===== config.mk =====
export PLATFORM = ihp-sg13g2
export DESIGN_NAME = simon_auto_player_flat
export DESIGN_NICKNAME = d
export VERILOG_FILES = /design/src/rtl/simon_auto_player_if.sv /design/src/rtl/simon_auto_player.sv /design/src/flat_wrapper.sv
export SDC_FILE = /design/constraint.sdc
export NUM_CORES = 1
export LEC_CHECK = 0
export ABC_AREA = 1
export BUFFER_PORTS_ARGS = -buffer_cell sg13g2_buf_4
export CAP_MARGIN = 40
export CORE_MARGIN = 25
export CORE_UTILIZATION = 50
export CTS_CLUSTER_SIZE = 5
export DETAILED_ROUTE_END_ITERATION = 12
export HOLD_SLACK_MARGIN = 0.03
export PLACE_DENSITY = 0.7
export SLEW_MARGIN = 20
export SYNTH_ARGS = -nofsm -noshare
export SYNTH_HDL_FRONTEND = slang
export SYNTH_SLANG_ARGS = --single-unit

===== constraint.sdc =====
create_clock -name clock -period 2.65 [get_ports clock]
set_input_delay 0.53 -clock clock [delete_from_list [all_inputs] [get_ports clock]]
set_output_delay 0.53 -clock clock [all_outputs]
set_load 0.03 [all_outputs]

===== src/rtl/simon_auto_player_if.sv =====
// Game-side bundle for the autoplayer: LED/status inputs toward the player and
// button/status outputs back to the game core.
interface simon_auto_player_if #(
    parameter int unsigned DEPTH = 5
);
    localparam int unsigned LEN_W = $clog2(DEPTH + 1);

    logic             enable;
    logic             LED1_RED;
    logic             LED2_GREEN;
    logic             LED3_BLUE;
    logic [1:0]       LED4_YELLOW;
    logic             allclear;
    logic [3:0]       buttonOut;
    logic             busy;
    logic [LEN_W-1:0] seqLen;
    logic             overflow;

    modport master (
        output enable, LED1_RED, LED2_GREEN, LED3_BLUE, LED4_YELLOW, allclear,
        input  buttonOut, busy, seqLen, overflow
    );

    modport slave (
        input  enable, LED1_RED, LED2_GREEN, LED3_BLUE, LED4_YELLOW, allclear,
        output buttonOut, busy, seqLen, overflow
    );
endinterface


===== src/rtl/simon_auto_player.sv =====
// Colour-memory autoplayer: records LED flashes during the show, then replays
// them as timed one-hot button presses once the LEDs stay dark long enough.
module simon_auto_player #(
    parameter int unsigned DEPTH        = 5,
    parameter int unsigned PRESS_CYCLES = 4,
    parameter int unsigned GAP_CYCLES   = 4,
    parameter int unsigned IDLE_TIMEOUT = 16
) (
    input logic                clock,
    input logic                reset,
    simon_auto_player_if.slave bus
);
    localparam int unsigned LEN_W  = $clog2(DEPTH + 1);
    localparam int unsigned DARK_W = $clog2(IDLE_TIMEOUT + 1);
    localparam int unsigned PH_MAX = (PRESS_CYCLES > GAP_CYCLES) ? PRESS_CYCLES : GAP_CYCLES;
    localparam int unsigned PH_W   = $clog2(PH_MAX + 1);

    typedef enum logic [2:0] {
        S_IDLE,
        S_CAPTURE,
        S_PRESS,
        S_GAP,
        S_DONE
    } state_t;

    state_t            r_state;
    logic              r_lit_d;
    logic [1:0]        r_buf [DEPTH];
    logic [LEN_W-1:0]  r_wr_ptr;
    logic [LEN_W-1:0]  r_rd_ptr;
    logic [LEN_W-1:0]  r_seq_len;
    logic [DARK_W-1:0] r_dark_cnt;
    logic [PH_W-1:0]   r_phase_cnt;
    logic [3:0]        r_button;
    logic              r_busy;
    logic              r_overflow;

    logic              w_lit;
    logic              w_flash;
    logic [1:0]        w_code;
    logic [LEN_W-1:0]  w_next_rd;
    logic [LEN_W-1:0]  w_last_rd;

    function automatic logic [3:0] one_hot(input logic [1:0] code);
        return 4'b0001 << code;
    endfunction

    always_comb begin
        w_lit     = bus.LED1_RED | bus.LED2_GREEN | bus.LED3_BLUE | (bus.LED4_YELLOW != 2'b00);
        w_flash   = w_lit & ~r_lit_d;
        w_next_rd = r_rd_ptr + LEN_W'(1);
        w_last_rd = r_seq_len - LEN_W'(1);
        // lowest-numbered colour wins when several LEDs light together
        if (bus.LED1_RED)        w_code = 2'd0;
        else if (bus.LED2_GREEN) w_code = 2'd1;
        else if (bus.LED3_BLUE)  w_code = 2'd2;
        else                     w_code = 2'd3;
    end

    always_ff @(posedge clock or posedge reset) begin
        if (reset) begin
            r_state     <= S_IDLE;
            r_lit_d     <= 1'b0;
            r_wr_ptr    <= '0;
            r_rd_ptr    <= '0;
            r_seq_len   <= '0;
            r_dark_cnt  <= '0;
            r_phase_cnt <= '0;
            r_button    <= '0;
            r_busy      <= 1'b0;
            r_overflow  <= 1'b0;
            for (int unsigned i = 0; i < DEPTH; i++) r_buf[i] <= '0;
        end else begin
            r_lit_d <= w_lit;
            if (bus.allclear) begin
                r_state  <= S_DONE;
                r_button <= '0;
                r_busy   <= 1'b0;
            end else if (r_state == S_DONE) begin
                r_state <= S_DONE;
            end else if (!bus.enable) begin
                // overflow is deliberately left sticky across an enable drop
                r_state     <= S_IDLE;
                r_button    <= '0;
                r_busy      <= 1'b0;
                r_wr_ptr    <= '0;
                r_rd_ptr    <= '0;
                r_seq_len   <= '0;
                r_dark_cnt  <= '0;
                r_phase_cnt <= '0;
                for (int unsigned i = 0; i < DEPTH; i++) r_buf[i] <= '0;
            end else begin
                case (r_state)
                    S_IDLE: begin
                        r_state    <= S_CAPTURE;
                        r_dark_cnt <= '0;
                    end
                    S_CAPTURE: begin
                        if (w_flash) begin
                            if (r_seq_len < LEN_W'(DEPTH)) begin
                                r_buf[r_wr_ptr] <= w_code;
                                r_wr_ptr        <= r_wr_ptr + LEN_W'(1);
                                r_seq_len       <= r_seq_len + LEN_W'(1);
                            end else begin
                                r_overflow <= 1'b1;
                            end
                        end
                        if (w_lit) begin
                            r_dark_cnt <= '0;
                        end else if (r_seq_len != '0) begin
                            if (r_dark_cnt == DARK_W'(IDLE_TIMEOUT - 1)) begin
                                r_state     <= S_PRESS;
                                r_rd_ptr    <= '0;
                                r_dark_cnt  <= '0;
                                r_phase_cnt <= '0;
                                r_button    <= one_hot(r_buf[0]);
                                r_busy      <= 1'b1;
                            end else begin
                                r_dark_cnt <= r_dark_cnt + DARK_W'(1);
                            end
                        end
                    end
                    S_PRESS: begin
                        if (r_phase_cnt == PH_W'(PRESS_CYCLES - 1)) begin
                            r_state     <= S_GAP;
                            r_phase_cnt <= '0;
                            r_button    <= '0;
                        end else begin
                            r_phase_cnt <= r_phase_cnt + PH_W'(1);
                        end
                    end
                    S_GAP: begin
                        if (r_phase_cnt == PH_W'(GAP_CYCLES - 1)) begin
                            r_phase_cnt <= '0;
                            if (r_rd_ptr == w_last_rd) begin
                                r_state    <= S_CAPTURE;
                                r_seq_len  <= '0;
                                r_wr_ptr   <= '0;
                                r_rd_ptr   <= '0;
                                r_dark_cnt <= '0;
                                r_busy     <= 1'b0;
                            end else begin
                                r_state  <= S_PRESS;
                                r_rd_ptr <= w_next_rd;
                                r_button <= one_hot(r_buf[w_next_rd]);
                            end
                        end else begin
                            r_phase_cnt <= r_phase_cnt + PH_W'(1);
                        end
                    end
                    default: r_state <= S_IDLE;
                endcase
            end
        end
    end

    assign bus.buttonOut = r_button;
    assign bus.busy      = r_busy;
    assign bus.seqLen    = r_seq_len;
    assign bus.overflow  = r_overflow;
endmodule


===== src/flat_wrapper.sv =====
// flat-port wrapper written by rule: the top's interface ports become plain ports
module simon_auto_player_flat 
#(
    parameter int unsigned DEPTH        = 5,
    parameter int unsigned PRESS_CYCLES = 4,
    parameter int unsigned GAP_CYCLES   = 4,
    parameter int unsigned IDLE_TIMEOUT = 16
)
  (clock, reset, bus_enable, bus_LED1_RED, bus_LED2_GREEN, bus_LED3_BLUE, bus_LED4_YELLOW, bus_allclear, bus_buttonOut, bus_busy, bus_seqLen, bus_overflow);
  simon_auto_player_if #(.DEPTH(DEPTH)) bus_i ();
  input logic clock;
  input logic reset;
  input wire logic [$bits(bus_i.enable)-1:0] bus_enable;
  input wire logic [$bits(bus_i.LED1_RED)-1:0] bus_LED1_RED;
  input wire logic [$bits(bus_i.LED2_GREEN)-1:0] bus_LED2_GREEN;
  input wire logic [$bits(bus_i.LED3_BLUE)-1:0] bus_LED3_BLUE;
  input wire logic [$bits(bus_i.LED4_YELLOW)-1:0] bus_LED4_YELLOW;
  input wire logic [$bits(bus_i.allclear)-1:0] bus_allclear;
  output wire logic [$bits(bus_i.buttonOut)-1:0] bus_buttonOut;
  output wire logic [$bits(bus_i.busy)-1:0] bus_busy;
  output wire logic [$bits(bus_i.seqLen)-1:0] bus_seqLen;
  output wire logic [$bits(bus_i.overflow)-1:0] bus_overflow;
  assign bus_i.enable = bus_enable;
  assign bus_i.LED1_RED = bus_LED1_RED;
  assign bus_i.LED2_GREEN = bus_LED2_GREEN;
  assign bus_i.LED3_BLUE = bus_LED3_BLUE;
  assign bus_i.LED4_YELLOW = bus_LED4_YELLOW;
  assign bus_i.allclear = bus_allclear;
  assign bus_buttonOut = bus_i.buttonOut;
  assign bus_busy = bus_i.busy;
  assign bus_seqLen = bus_i.seqLen;
  assign bus_overflow = bus_i.overflow;
  simon_auto_player #(.DEPTH(DEPTH), .PRESS_CYCLES(PRESS_CYCLES), .GAP_CYCLES(GAP_CYCLES), .IDLE_TIMEOUT(IDLE_TIMEOUT)) u_core (.clock(clock), .reset(reset), .bus(bus_i));
endmodule

==> flow_metrics.py, run 1 <==
metrics = {
    "run_status": {
        "outcome": "completed",
    },
    "power": {
        "leakage_power_figure_nw": 203.2,
        "pwr_density_cell_nw_per_um2": 237.4,
        "ir_worst_vdd_uv": 1165,
    },
    "placement": {
        "port-buffer-count": 17,
        "post-place-ws_ps": 1032,
        "place.detailed.hpwl_mm": 5.089,
        "place_congestion": 0.4858,
        "placed_cell_area_um2": 4204,
    },
    "sta": {
        "timing.final.hold_violations": 0,
        "fin_crit_ps": 1429,
        "drv_fanout": 0,
        "finalCritPeriodShare": 0.5394,
        "timing.slew.headroom": 0.8818,
        "fin_setup_tns_ps": 0,
        "worst_clock_skew_ps": 5.846,
        "finalMaxSlewViolations": 0,
        "rsz0062_at_grt": "false",
        "max_freq_ghz": 0.6996,
        "finalSetupViolations": 0,
        "worst_slew_pin_slew_ps": 296.4,
        "finalWorstSetupSlack_ps": 1221,
    },
    "cts": {
        "ctsLongestPathBuffers": 2,
        "cts_hold_buffers": 0,
        "path_clk_slew_ps": 40,
        "post-cts-setup-buffers": 0,
        "insertion_delay_ps": 230,
        "tritoncts_num_sinks": 37,
        "htreeDepth": 3,
        "tritoncts": "done",
        "postCtsResizedCells": 0,
        "tritoncts_buffers": 9,
        "cts_root_cell": "sg13g2_buf_4",
    },
    "cells_and_area": {
        "area.growth.synth_to_final_pct": 11.64,
        "filler_cell_count": 403,
        "number_of_nets_in_the_final_layout": 332,
        "post-route-cell-area_um2": 4351,
        "postLayoutCoreUtil": 0.5956,
        "antennaDiodeCount": 0,
        "layout-drive-gt1-share": 0.1759,
    },
    "worst_setup_path": {
        "cp_common_cell": "sg13g2_nand2_1",
        "worst_path_dominant_cell_family": "simple AND/OR/NAND/NOR gates",
        "path_max_fanout": 8,
        "critical_path.startpoint_type": "flop",
        "crit_path_max_incr_delay_ps": 260,
        "timing.critical_path.slowest_stage_cell": "sg13g2_dfrbpq_1",
        "critPathArrivalTime_ps": 1520,
        "cp_data_required_time_ps": 2740,
        "critical_path_class": "reg -> reg",
        "reg2reg_setup_slack_ps": 1220,
        "path_buf_inv": 3,
        "timing.critical_path.cells": "inv_4, nor3_2, nand2_1, nor2_2, inv_2, nand2_2, buf_1, nand2_1, o21ai_1",
        "critPathCaptureType": "flop",
    },
    "die": {
        "initial_utilization": 0.5335,
        "floorplan.die.height_um": 138.3,
        "std_cell_rows": 22,
        "die_x_um": 138.3,
        "die_footprint_um2": 19120,
        "placeableCoreArea_um2": 7305,
        "boundaryPins": 18,
        "well_tap_count": 0,
    },
    "hold_path": {
        "hold_path.class": "reg -> reg",
    },
    "route": {
        "drt_first_iter_violations": 85,
        "drt-vias-per-instance": 5.707,
        "final_routed_wire_length_divided_by_cell_count_um": 19.39,
        "dr_total_vias": 1849,
        "detail-route-antenna-nets": 0,
        "drt-total-wl_mm": 6.283,
        "tritonroute_pass_1_iters": 4,
        "route.detailed.drc": 0,
    },
    "global_routing": {
        "grt_start_max_net_pins": 9,
        "grt_pass1_vias": 1870,
        "grt.overflow.total": 0,
        "grt_first_pass_wirelength_mm": 10.28,
        "groute.usage.overall": 0.04647,
        "antenna_found_initial": 0,
    },
    "logic_synthesis": {
        "yosysUniqueCellTypes": 24,
        "synthTopCellsByArea": "sg13g2_dfrbpq_1, sg13g2_nand2_1, sg13g2_o21ai_1",
        "synth_most_common_cell": "sg13g2_nand2_1",
        "synth_warnings": 1,
        "syn-num-nets": 296,
        "synth_flop_type": "sg13g2_dfrbpq_1",
        "synth_area_leader_cell": "sg13g2_dfrbpq_1",
        "synthTopCellsByCount": "sg13g2_nand2_1, sg13g2_dfrbpq_1, sg13g2_o21ai_1",
        "synth-seq-cells": 37,
        "synth.avg_cell_area_um2": 13.58,
        "synth_cells": 287,
        "yosys.area.top_type_share": 0.4651,
        "synth_sequential_area_ratio": 0.4651,
        "syn-cell-area_um2": 3897,
    },
    "run": {
        "drv.max_cap_violation_count": 0,
    },
}
==> metal layers <==
| layer | vias up | routed length [um] | track usage |
|---|---|---|---|
| Metal5 | - | 0 | 0 |
| Metal4 | 0 | 129 | 0 |
| Metal3 | 27 | 2948 | 0.07737 |
| Metal2 | 797 | 3205 | 0.1123 |
| Metal1 | 1025 | - | - |
==> logic make-up (layout without fill, tap and decap cells) <==
logic type	count (synthesis)	in the layout	share of synthesized area
DFF	37	37	0.4651
AOI/OAI and AO/OA	51	51	0.1229
xor gates and xnor gates	7	7	0.02607
buffers and inverters	38	75	0.05819
and+or+nand+nor	154	154	0.3277
==> registers in the layout, indices dropped and copies added, names as in the netlist <==
signal,flops
u_core.bus.busy,1
u_core.bus.buttonOut,4
u_core.bus.overflow,1
u_core.bus.seqLen,3
u_core.r_buf,10
u_core.r_dark_cnt,5
u_core.r_lit_d,1
u_core.r_phase_cnt,3
u_core.r_rd_ptr,3
u_core.r_state,3
u_core.r_wr_ptr,3
==> metrics by stage <==
step           instances  hold slack, ps  total power, mW
3_5_place_dp         312           267.7           0.7862
2_1_floorplan        287           248.2           0.7693
5_1_grt              324           293.8            1.066
3_3_place_gp         312           266.5           0.7860
6_report             324           274.5            1.033
4_1_cts              324           279.9            1.041
==> cells in the final DEF, fill, tap and decap left out, types with 2 or more instances in the layout <==
cell / Yosys / layout
sg13g2_nor2b_1: 5 / 5
sg13g2_nor2_2: 8 / 8
sg13g2_xor2_1: 2 / 2
sg13g2_nand2b_1: 2 / 2
sg13g2_nand2_1: 75 / 75
sg13g2_nor3_1: 5 / 5
sg13g2_buf_1: 0 / 7
sg13g2_dfrbpq_1: 37 / 37
sg13g2_nor3_2: 2 / 2
sg13g2_nor2b_2: 2 / 2
sg13g2_buf_4: 0 / 26
sg13g2_inv_2: 5 / 5
sg13g2_inv_1: 31 / 34
sg13g2_a21oi_1: 11 / 11
sg13g2_a21oi_2: 2 / 2
sg13g2_nor2_1: 23 / 23
sg13g2_nand3_1: 20 / 20
sg13g2_xnor2_1: 5 / 5
sg13g2_o21ai_1: 36 / 36
sg13g2_nand2_2: 9 / 9
sg13g2_inv_4: 2 / 2
==> worst register-to-register path: cells and delay by family, from the launching register on <==
kind                   cells  stage delay [ps]
and+or+nand+nor            5              720
buffers and inverters      3              270
DFF                        1              260
AOI/OAI and AO/OA          1               50
==> power by group <==
part | total (mW) | internal (mW) | switching, mW
combinational | 0.0356 | 0.0140 | 0.0216
clock | 0.256 | 0.128 | 0.128
sequential | 0.742 | 0.741 | 0.000813
total | 1.03 | 0.883 | 0.150
==> area by class of cell <==
| class | count | area [um2] | share of cell area |
|---|---|---|---|
| Sequential cell | 37 | 1813 | 0.4166 |
| Inverter | 38 | 226.8 | 0.05213 |
| Timing Repair Buffer | 25 | 306.6 | 0.07048 |
| Clock buffer | 9 | 130.6 | 0.03003 |
| Clock inverter | 3 | 16.33 | 0.003753 |
| Multi-Input combinational cell | 212 | 1858 | 0.4270 |
==> path summary, 6_finish.rpt <==
path                                  startpoint  cells after the start                     to
setup reg to reg               u_core.r_state[0]                      9   u_core.r_dark_cnt[1]
max in group asynchronous                  reset                      4        u_core.bus.busy
hold reg to reg            u_core.r_phase_cnt[2]                      2  u_core.r_phase_cnt[2]
hold / removal             u_core.r_phase_cnt[2]                      2  u_core.r_phase_cnt[2]
setup / recovery               u_core.r_state[0]                      9   u_core.r_dark_cnt[1]
min in group asynchronous                  reset                      2   u_core.bus.seqLen[0]
No activity file was read; power rests on OpenSTA's default activity.
==> inputs of run 2 (changes only) <==
Settings changed: ABC_AREA 1 to 0.
Clock period 2.65 ns to 1.4 ns, I/O delays scaled along.
==> run 2 against run 1 <==
Clock skew fell by 0.69 ps. Critical path depth decreased by 2. Sequential share of layout area decreased by 2.7 points. First-iteration DRC count increased by 34%. Register-to-register slack worse by 1100 ps. Largest cell class unchanged. Synthesized cell count fell by 6.6%. Clock-buffer cell count unchanged. Clock power increased by 92%.
==> flow_metrics.py, run 2 <==
metrics = {
    "sta": {
        "fin_setup_tns_ps": 0,
        "finalSetupViolations": 0,
        "worst_slew_pin_slew_ps": 237.5,
        "finalMaxSlewViolations": 0,
        "max_freq_ghz": 0.7672,
        "finalCritPeriodShare": 0.9311,
        "timing.slew.headroom": 0.9053,
        "drv_fanout": 0,
        "fin_crit_ps": 1304,
        "worst_clock_skew_ps": 5.156,
        "timing.final.hold_violations": 0,
    },
    "route": {
        "route.detailed.drc": 0,
        "drt-total-wl_mm": 7.314,
        "dr_total_vias": 2062,
        "drt-vias-per-instance": 6.211,
        "detail-route-antenna-nets": 0,
        "final_routed_wire_length_divided_by_cell_count_um": 22.03,
        "drt_first_iter_violations": 114,
        "tritonroute_pass_1_iters": 4,
    },
    "worst_setup_path": {
        "worst_path_dominant_cell_family": "simple AND/OR/NAND/NOR gates",
        "cp_common_cell": "sg13g2_or2_1",
        "path_max_fanout": 6,
        "critical_path_class": "reg -> reg",
        "cp_data_required_time_ps": 1500,
        "timing.critical_path.slowest_stage_cell": "sg13g2_dfrbpq_2",
        "path_buf_inv": 1,
        "critical_path.startpoint_type": "flop",
        "timing.critical_path.cells": "or2_1, a221oi_1, nand3_1, buf_2, or3_1, or2_1, o21ai_1",
        "critPathCaptureType": "flop",
        "crit_path_max_incr_delay_ps": 220,
        "critPathArrivalTime_ps": 1400,
    },
    "placement": {
        "port-buffer-count": 17,
        "place.detailed.hpwl_mm": 5.717,
        "placed_cells_incl_taps": 317,
        "place_congestion": 0.4968,
    },
    "cells_and_area": {
        "final_cells": 332,
        "multi_input_area_um2": 2021,
        "register_area_um2": 1820,
        "commonest_cells_after_routing_fill_and_taps_aside": "sg13g2_o21ai_1, sg13g2_buf_1, sg13g2_dfrbpq_1",
        "max_reg_flops": 10,
        "antennaDiodeCount": 0,
        "filler_cell_count": 454,
        "area.growth.synth_to_final_pct": 16.04,
        "layout-drive-gt1-share": 0.1416,
        "max_flop_register": "u_core.r_buf",
        "layout_commonest_cell": "sg13g2_o21ai_1",
        "number_of_nets_in_the_final_layout": 340,
    },
    "global_routing": {
        "metal3_usage": 0.08821,
        "grt_pass1_vias": 2088,
        "grt.overflow.total": 0,
        "use_metal4": 0,
        "antenna_found_initial": 0,
        "grt_first_pass_wirelength_mm": 12.10,
        "grt_start_max_net_pins": 9,
        "groute.usage.overall": 0.05438,
        "groute.layer.metal2.usage": 0.1346,
        "grt_max_usage_layer": "Metal2",
    },
    "logic_synthesis": {
        "synth_warnings": 1,
        "yosys.area.top_type_share": 0.4502,
        "synth_cells": 268,
        "synth_area_leader_cell": "sg13g2_dfrbpq_1",
        "syn-num-nets": 277,
        "synthTopCellsByArea": "sg13g2_dfrbpq_1, sg13g2_o21ai_1, sg13g2_nand2_1",
        "synth_sequential_area_ratio": 0.4502,
        "synth_flop_type": "sg13g2_dfrbpq_1",
        "syn-cell-area_um2": 4026,
        "synthTopCellsByCount": "sg13g2_o21ai_1, sg13g2_dfrbpq_1, sg13g2_nand2_1",
        "yosysUniqueCellTypes": 32,
        "synth_most_common_cell": "sg13g2_o21ai_1",
        "synth-seq-cells": 37,
        "synth.avg_cell_area_um2": 15.02,
    },
    "power": {
        "leakage_power_figure_nw": 207.0,
        "combPwrFrac": 0.052,
        "fin_total_pwr_mw": 2.048,
        "power_frac_seq": 0.708,
        "cellInternalPower_mw": 1.729,
        "psw_uw": 319.2,
        "clock_power_share": 0.240,
        "pwr_density_cell_nw_per_um2": 438.4,
        "power.switching_fraction": 0.1559,
        "ir_worst_vdd_uv": 2869,
    },
    "cts": {
        "htreeDepth": 3,
        "tritoncts_num_sinks": 37,
        "tritoncts_buffers": 9,
        "path_clk_slew_ps": 40,
        "tritoncts": "done",
        "cts_root_cell": "sg13g2_buf_4",
        "insertion_delay_ps": 230,
        "ctsLongestPathBuffers": 2,
    },
    "die": {
        "placeableCoreArea_um2": 7762,
        "die_footprint_um2": 19530,
        "die_x_um": 139.7,
        "std_cell_rows": 23,
        "initial_utilization": 0.5187,
        "boundaryPins": 18,
        "well_tap_count": 0,
        "floorplan.die.height_um": 139.7,
    },
    "run": {
        "drv.max_cap_violation_count": 0,
    },
    "run_status": {
        "outcome": "completed",
    },
    "hold_path": {
        "hold_path.class": "in -> reg",
    },
}
run 2: cell count changes after synthesis, sizes merged, moves of 6 or more:
| cell | before | now |
|---|---|---|
| nand3 | 20 | 14 |
| nor4 | 1 | 9 |
| buf | 0 | 10 |
| inv | 38 | 15 |
| nand2 | 84 | 31 |
| or2 | 0 | 6 |
| nor2 | 31 | 19 |
| nand2b | 2 | 19 |
| or3 | 0 | 6 |
run 2: area by class of cell:
| class | instances | area share |
|---|---|---|
| sequential | 37 | 0.3895 |
| clock inverter | 3 | 0.003495 |
| timing repair buffer | 62 | 0.1289 |
| clock buffer | 9 | 0.02796 |
| multi-input combinational | 206 | 0.4326 |
| inverter | 15 | 0.01748 |
run 2: routing by layer:
layer | vias to the layer above | wire length [um]
Metal1 | 1099 | -
Metal2 | 904 | 3626
Metal5 | - | 0
Metal4 | 0 | 344
Metal3 | 59 | 3343
run 2: timing repair:
item                                    in CTS  in global routing
setup buffers                                0                  3
hold buffers                                 0                  0
endpoints found under the setup margin       0                 14
resized for setup                            0                  8
run 2: cells by family (layout without fill, tap and decap cells):
logic type,count (synthesis),after routing,share of synthesized area
xor+xnor,3,3,0.01082
mux,2,2,0.01397
buf+inv,25,89,0.05273
compound gates,68,68,0.1667
flops,37,37,0.4502
simple gates,133,133,0.3056
run 2: final timing paths:
kind                                 startpoint                   end  slack (ps)  cells past startpoint
min in group asynchronous                 reset  u_core.r_dark_cnt[0]         410                      2
hold / removal                     bus_allclear       u_core.bus.busy         230                      2
hold reg to reg            u_core.r_dark_cnt[4]  u_core.r_dark_cnt[4]         270                      2
setup / recovery           u_core.bus.seqLen[0]       u_core.r_buf[7]         100                      7
setup reg to reg           u_core.bus.seqLen[0]       u_core.r_buf[7]         100                      7
max in group asynchronous                 reset     u_core.r_state[1]         690                      3
run 2: stage by stage:
step | hold slack [ps] | setup slack, ps | instance area [um2] | utilization
after floorplan | 243.8 | 55.39 | 4026 | -
after global placement | 253.6 | 42.61 | 4473 | 0.5762
after detailed placement | 256.8 | 8.554 | 4473 | 0.5762
after CTS | 212.6 | 5.804 | 4619 | 0.5951
after global routing | 213.7 | -12.23 | 4672 | 0.6019
final | 225.1 | 96.49 | 4672 | 0.6019
run 2: power groups by stage:
stage / registers, mW / logic [mW] / clock network, mW
after floorplan: 1.47 / 0.0553 / 0
after global placement: 1.47 / 0.103 / 0
after detailed placement: 1.47 / 0.105 / 0
after CTS: 1.45 / 0.105 / 0.504
after global routing: 1.45 / 0.119 / 0.553
final: 1.45 / 0.106 / 0.491
==> inputs of run 3 (changes only) <==
Settings changed: CTS_BUF_LIST from default to sg13g2_buf_16.
==> run 3 against run 2 <==
Non-clock buffer count unchanged. Power grew 40%. Die area is the same. Global-route usage about the same. Final cell count unchanged. Largest cell class unchanged. Highest routed layer unchanged.
==> flow_metrics.py, run 3 (same netlist as run 2, synthesis figures left out) <==
metrics = {
    "global_routing": {
        "grt.overflow.total": 0,
        "grt_pass1_vias": 2104,
        "antenna_found_initial": 0,
        "metal3_usage": 0.08785,
        "grt_first_pass_wirelength_mm": 12.20,
        "groute.usage.overall": 0.05479,
        "use_metal4": 0,
        "grt_start_max_net_pins": 9,
        "grt_max_usage_layer": "Metal2",
        "groute.layer.metal2.usage": 0.1370,
    },
    "worst_setup_path": {
        "critical_path_class": "reg -> reg",
        "cp_data_required_time_ps": 1430,
        "cp_common_cell": "sg13g2_or2_1",
        "critPathCaptureType": "flop",
        "timing.critical_path.slowest_stage_cell": "sg13g2_dfrbpq_2",
        "critical_path.startpoint_type": "flop",
        "path_max_fanout": 6,
        "critPathArrivalTime_ps": 1330,
        "timing.critical_path.cells": "or2_1, a221oi_1, nand3_1, buf_2, or3_1, or2_1, o21ai_1",
        "worst_path_dominant_cell_family": "simple AND/OR/NAND/NOR gates",
        "crit_path_max_incr_delay_ps": 210,
        "path_buf_inv": 1,
    },
    "placement": {
        "post-place-ws_ps": 8.554,
        "placed_cells_incl_taps": 317,
        "port-buffer-count": 17,
        "place_congestion": 0.4968,
        "place.detailed.hpwl_mm": 5.717,
    },
    "cells_and_area": {
        "max_flop_register": "u_core.r_buf",
        "antennaDiodeCount": 0,
        "final_cells": 332,
        "filler_cell_count": 429,
        "multi_input_area_um2": 2021,
        "layout-drive-gt1-share": 0.1386,
        "number_of_nets_in_the_final_layout": 340,
        "layout_commonest_cell": "sg13g2_o21ai_1",
        "register_area_um2": 1818,
        "max_reg_flops": 10,
        "area.growth.synth_to_final_pct": 22.89,
        "commonest_cells_after_routing_fill_and_taps_aside": "sg13g2_o21ai_1, sg13g2_buf_1, sg13g2_dfrbpq_1",
    },
    "route": {
        "route.detailed.drc": 0,
        "dr_total_vias": 2057,
        "drt-vias-per-instance": 6.196,
        "detail-route-antenna-nets": 0,
        "drt-total-wl_mm": 7.355,
        "tritonroute_pass_1_iters": 4,
        "final_routed_wire_length_divided_by_cell_count_um": 22.15,
        "drt_first_iter_violations": 114,
    },
    "sta": {
        "timing.slew.headroom": 0.9034,
        "finalCritPeriodShare": 0.9301,
        "worst_slew_pin_slew_ps": 242.1,
        "finalMaxSlewViolations": 0,
        "worst_clock_skew_ps": 2.104,
        "drv_fanout": 0,
        "hold_ws_ps": 264.2,
        "max_freq_ghz": 0.7679,
        "fin_crit_ps": 1302,
        "finalSetupViolations": 0,
        "finalWorstSetupSlack_ps": 97.82,
        "timing.final.hold_violations": 0,
    },
    "die": {
        "initial_utilization": 0.5187,
        "die_x_um": 139.7,
        "well_tap_count": 0,
        "boundaryPins": 18,
        "floorplan.die.height_um": 139.7,
        "die_footprint_um2": 19530,
        "std_cell_rows": 23,
        "placeableCoreArea_um2": 7762,
    },
    "cts": {
        "ctsLongestPathBuffers": 2,
        "insertion_delay_ps": 160,
        "tritoncts_num_sinks": 37,
        "htreeDepth": 3,
        "tritoncts": "done",
        "tritoncts_buffers": 9,
        "path_clk_slew_ps": 20,
        "cts_root_cell": "sg13g2_buf_16",
    },
    "power": {
        "ir_worst_vdd_uv": 7921,
        "fin_total_pwr_mw": 2.867,
        "leakage_power_figure_nw": 199.8,
        "pwr_density_cell_nw_per_um2": 579.4,
    },
    "run_status": {
        "outcome": "completed",
    },
    "run": {
        "drv.max_cap_violation_count": 0,
    },
    "hold_path": {
        "hold_path.class": "reg -> reg",
    },
}
[run 3: worst reg2reg max path: stages, from the launching register on]
cell and delay (ps):
sg13g2_dfrbpq_2 210, sg13g2_or2_1 130, sg13g2_a221oi_1 210, sg13g2_nand3_1 180, sg13g2_buf_2 130, sg13g2_or3_1 170
sg13g2_or2_1 110, sg13g2_o21ai_1 40
[run 3: report_power, final]
group / switching, mW / total (mW) / internal (mW)
combinational: 0.0612 / 0.107 / 0.0453
sequential: 0.00938 / 1.46 / 1.45
clock: 0.363 / 1.30 / 0.938
total: 0.434 / 2.87 / 2.43
[run 3: path summary, 6_finish.rpt]
kind	slack, ps	depth (start not counted)	startpoint	endpoint
worst max-delay path	100	7	u_core.bus.seqLen[0]	u_core.r_buf[7]
worst min-delay path	260	2	u_core.r_dark_cnt[4]	u_core.r_dark_cnt[4]
worst max register to register	100	7	u_core.bus.seqLen[0]	u_core.r_buf[7]
worst min register to register	260	2	u_core.r_dark_cnt[4]	u_core.r_dark_cnt[4]
max in group asynchronous	620	3	reset	u_core.r_dark_cnt[2]
min in group asynchronous	480	2	reset	u_core.r_dark_cnt[0]
[run 3: per-layer routing]
layer   routed length, um  vias to the layer above
Metal1                  -                     1103
Metal2               3877                      917
Metal3               3327                       37
Metal4                150                        0
Metal5                  0                        -
[run 3: per-stage QoR]
stage | setup TNS, ps | cell area (um2) | util
2_1_floorplan | 0 | 4026 | -
3_3_place_gp | 0 | 4473 | 0.5762
3_5_place_dp | 0 | 4473 | 0.5762
4_1_cts | 0 | 4897 | 0.6309
5_1_grt | -5.309 | 4948 | 0.6374
6_report | 0 | 4948 | 0.6374
[run 3: timing repair]
| item | in CTS | in global routing |
|---|---|---|
| hold buffers | 0 | 0 |
| endpoints found under the setup margin | 0 | 15 |
| resized for setup | 0 | 7 |
| setup buffers | 0 | 3 |
[run 3: area by class of cell]
type,count,area share
Clock inverter,3,0.003300
Timing Repair Buffer,62,0.1217
Multi-Input combinational cell,206,0.4085
Clock buffer,9,0.08251
Inverter,15,0.01650
Sequential cell,37,0.3674
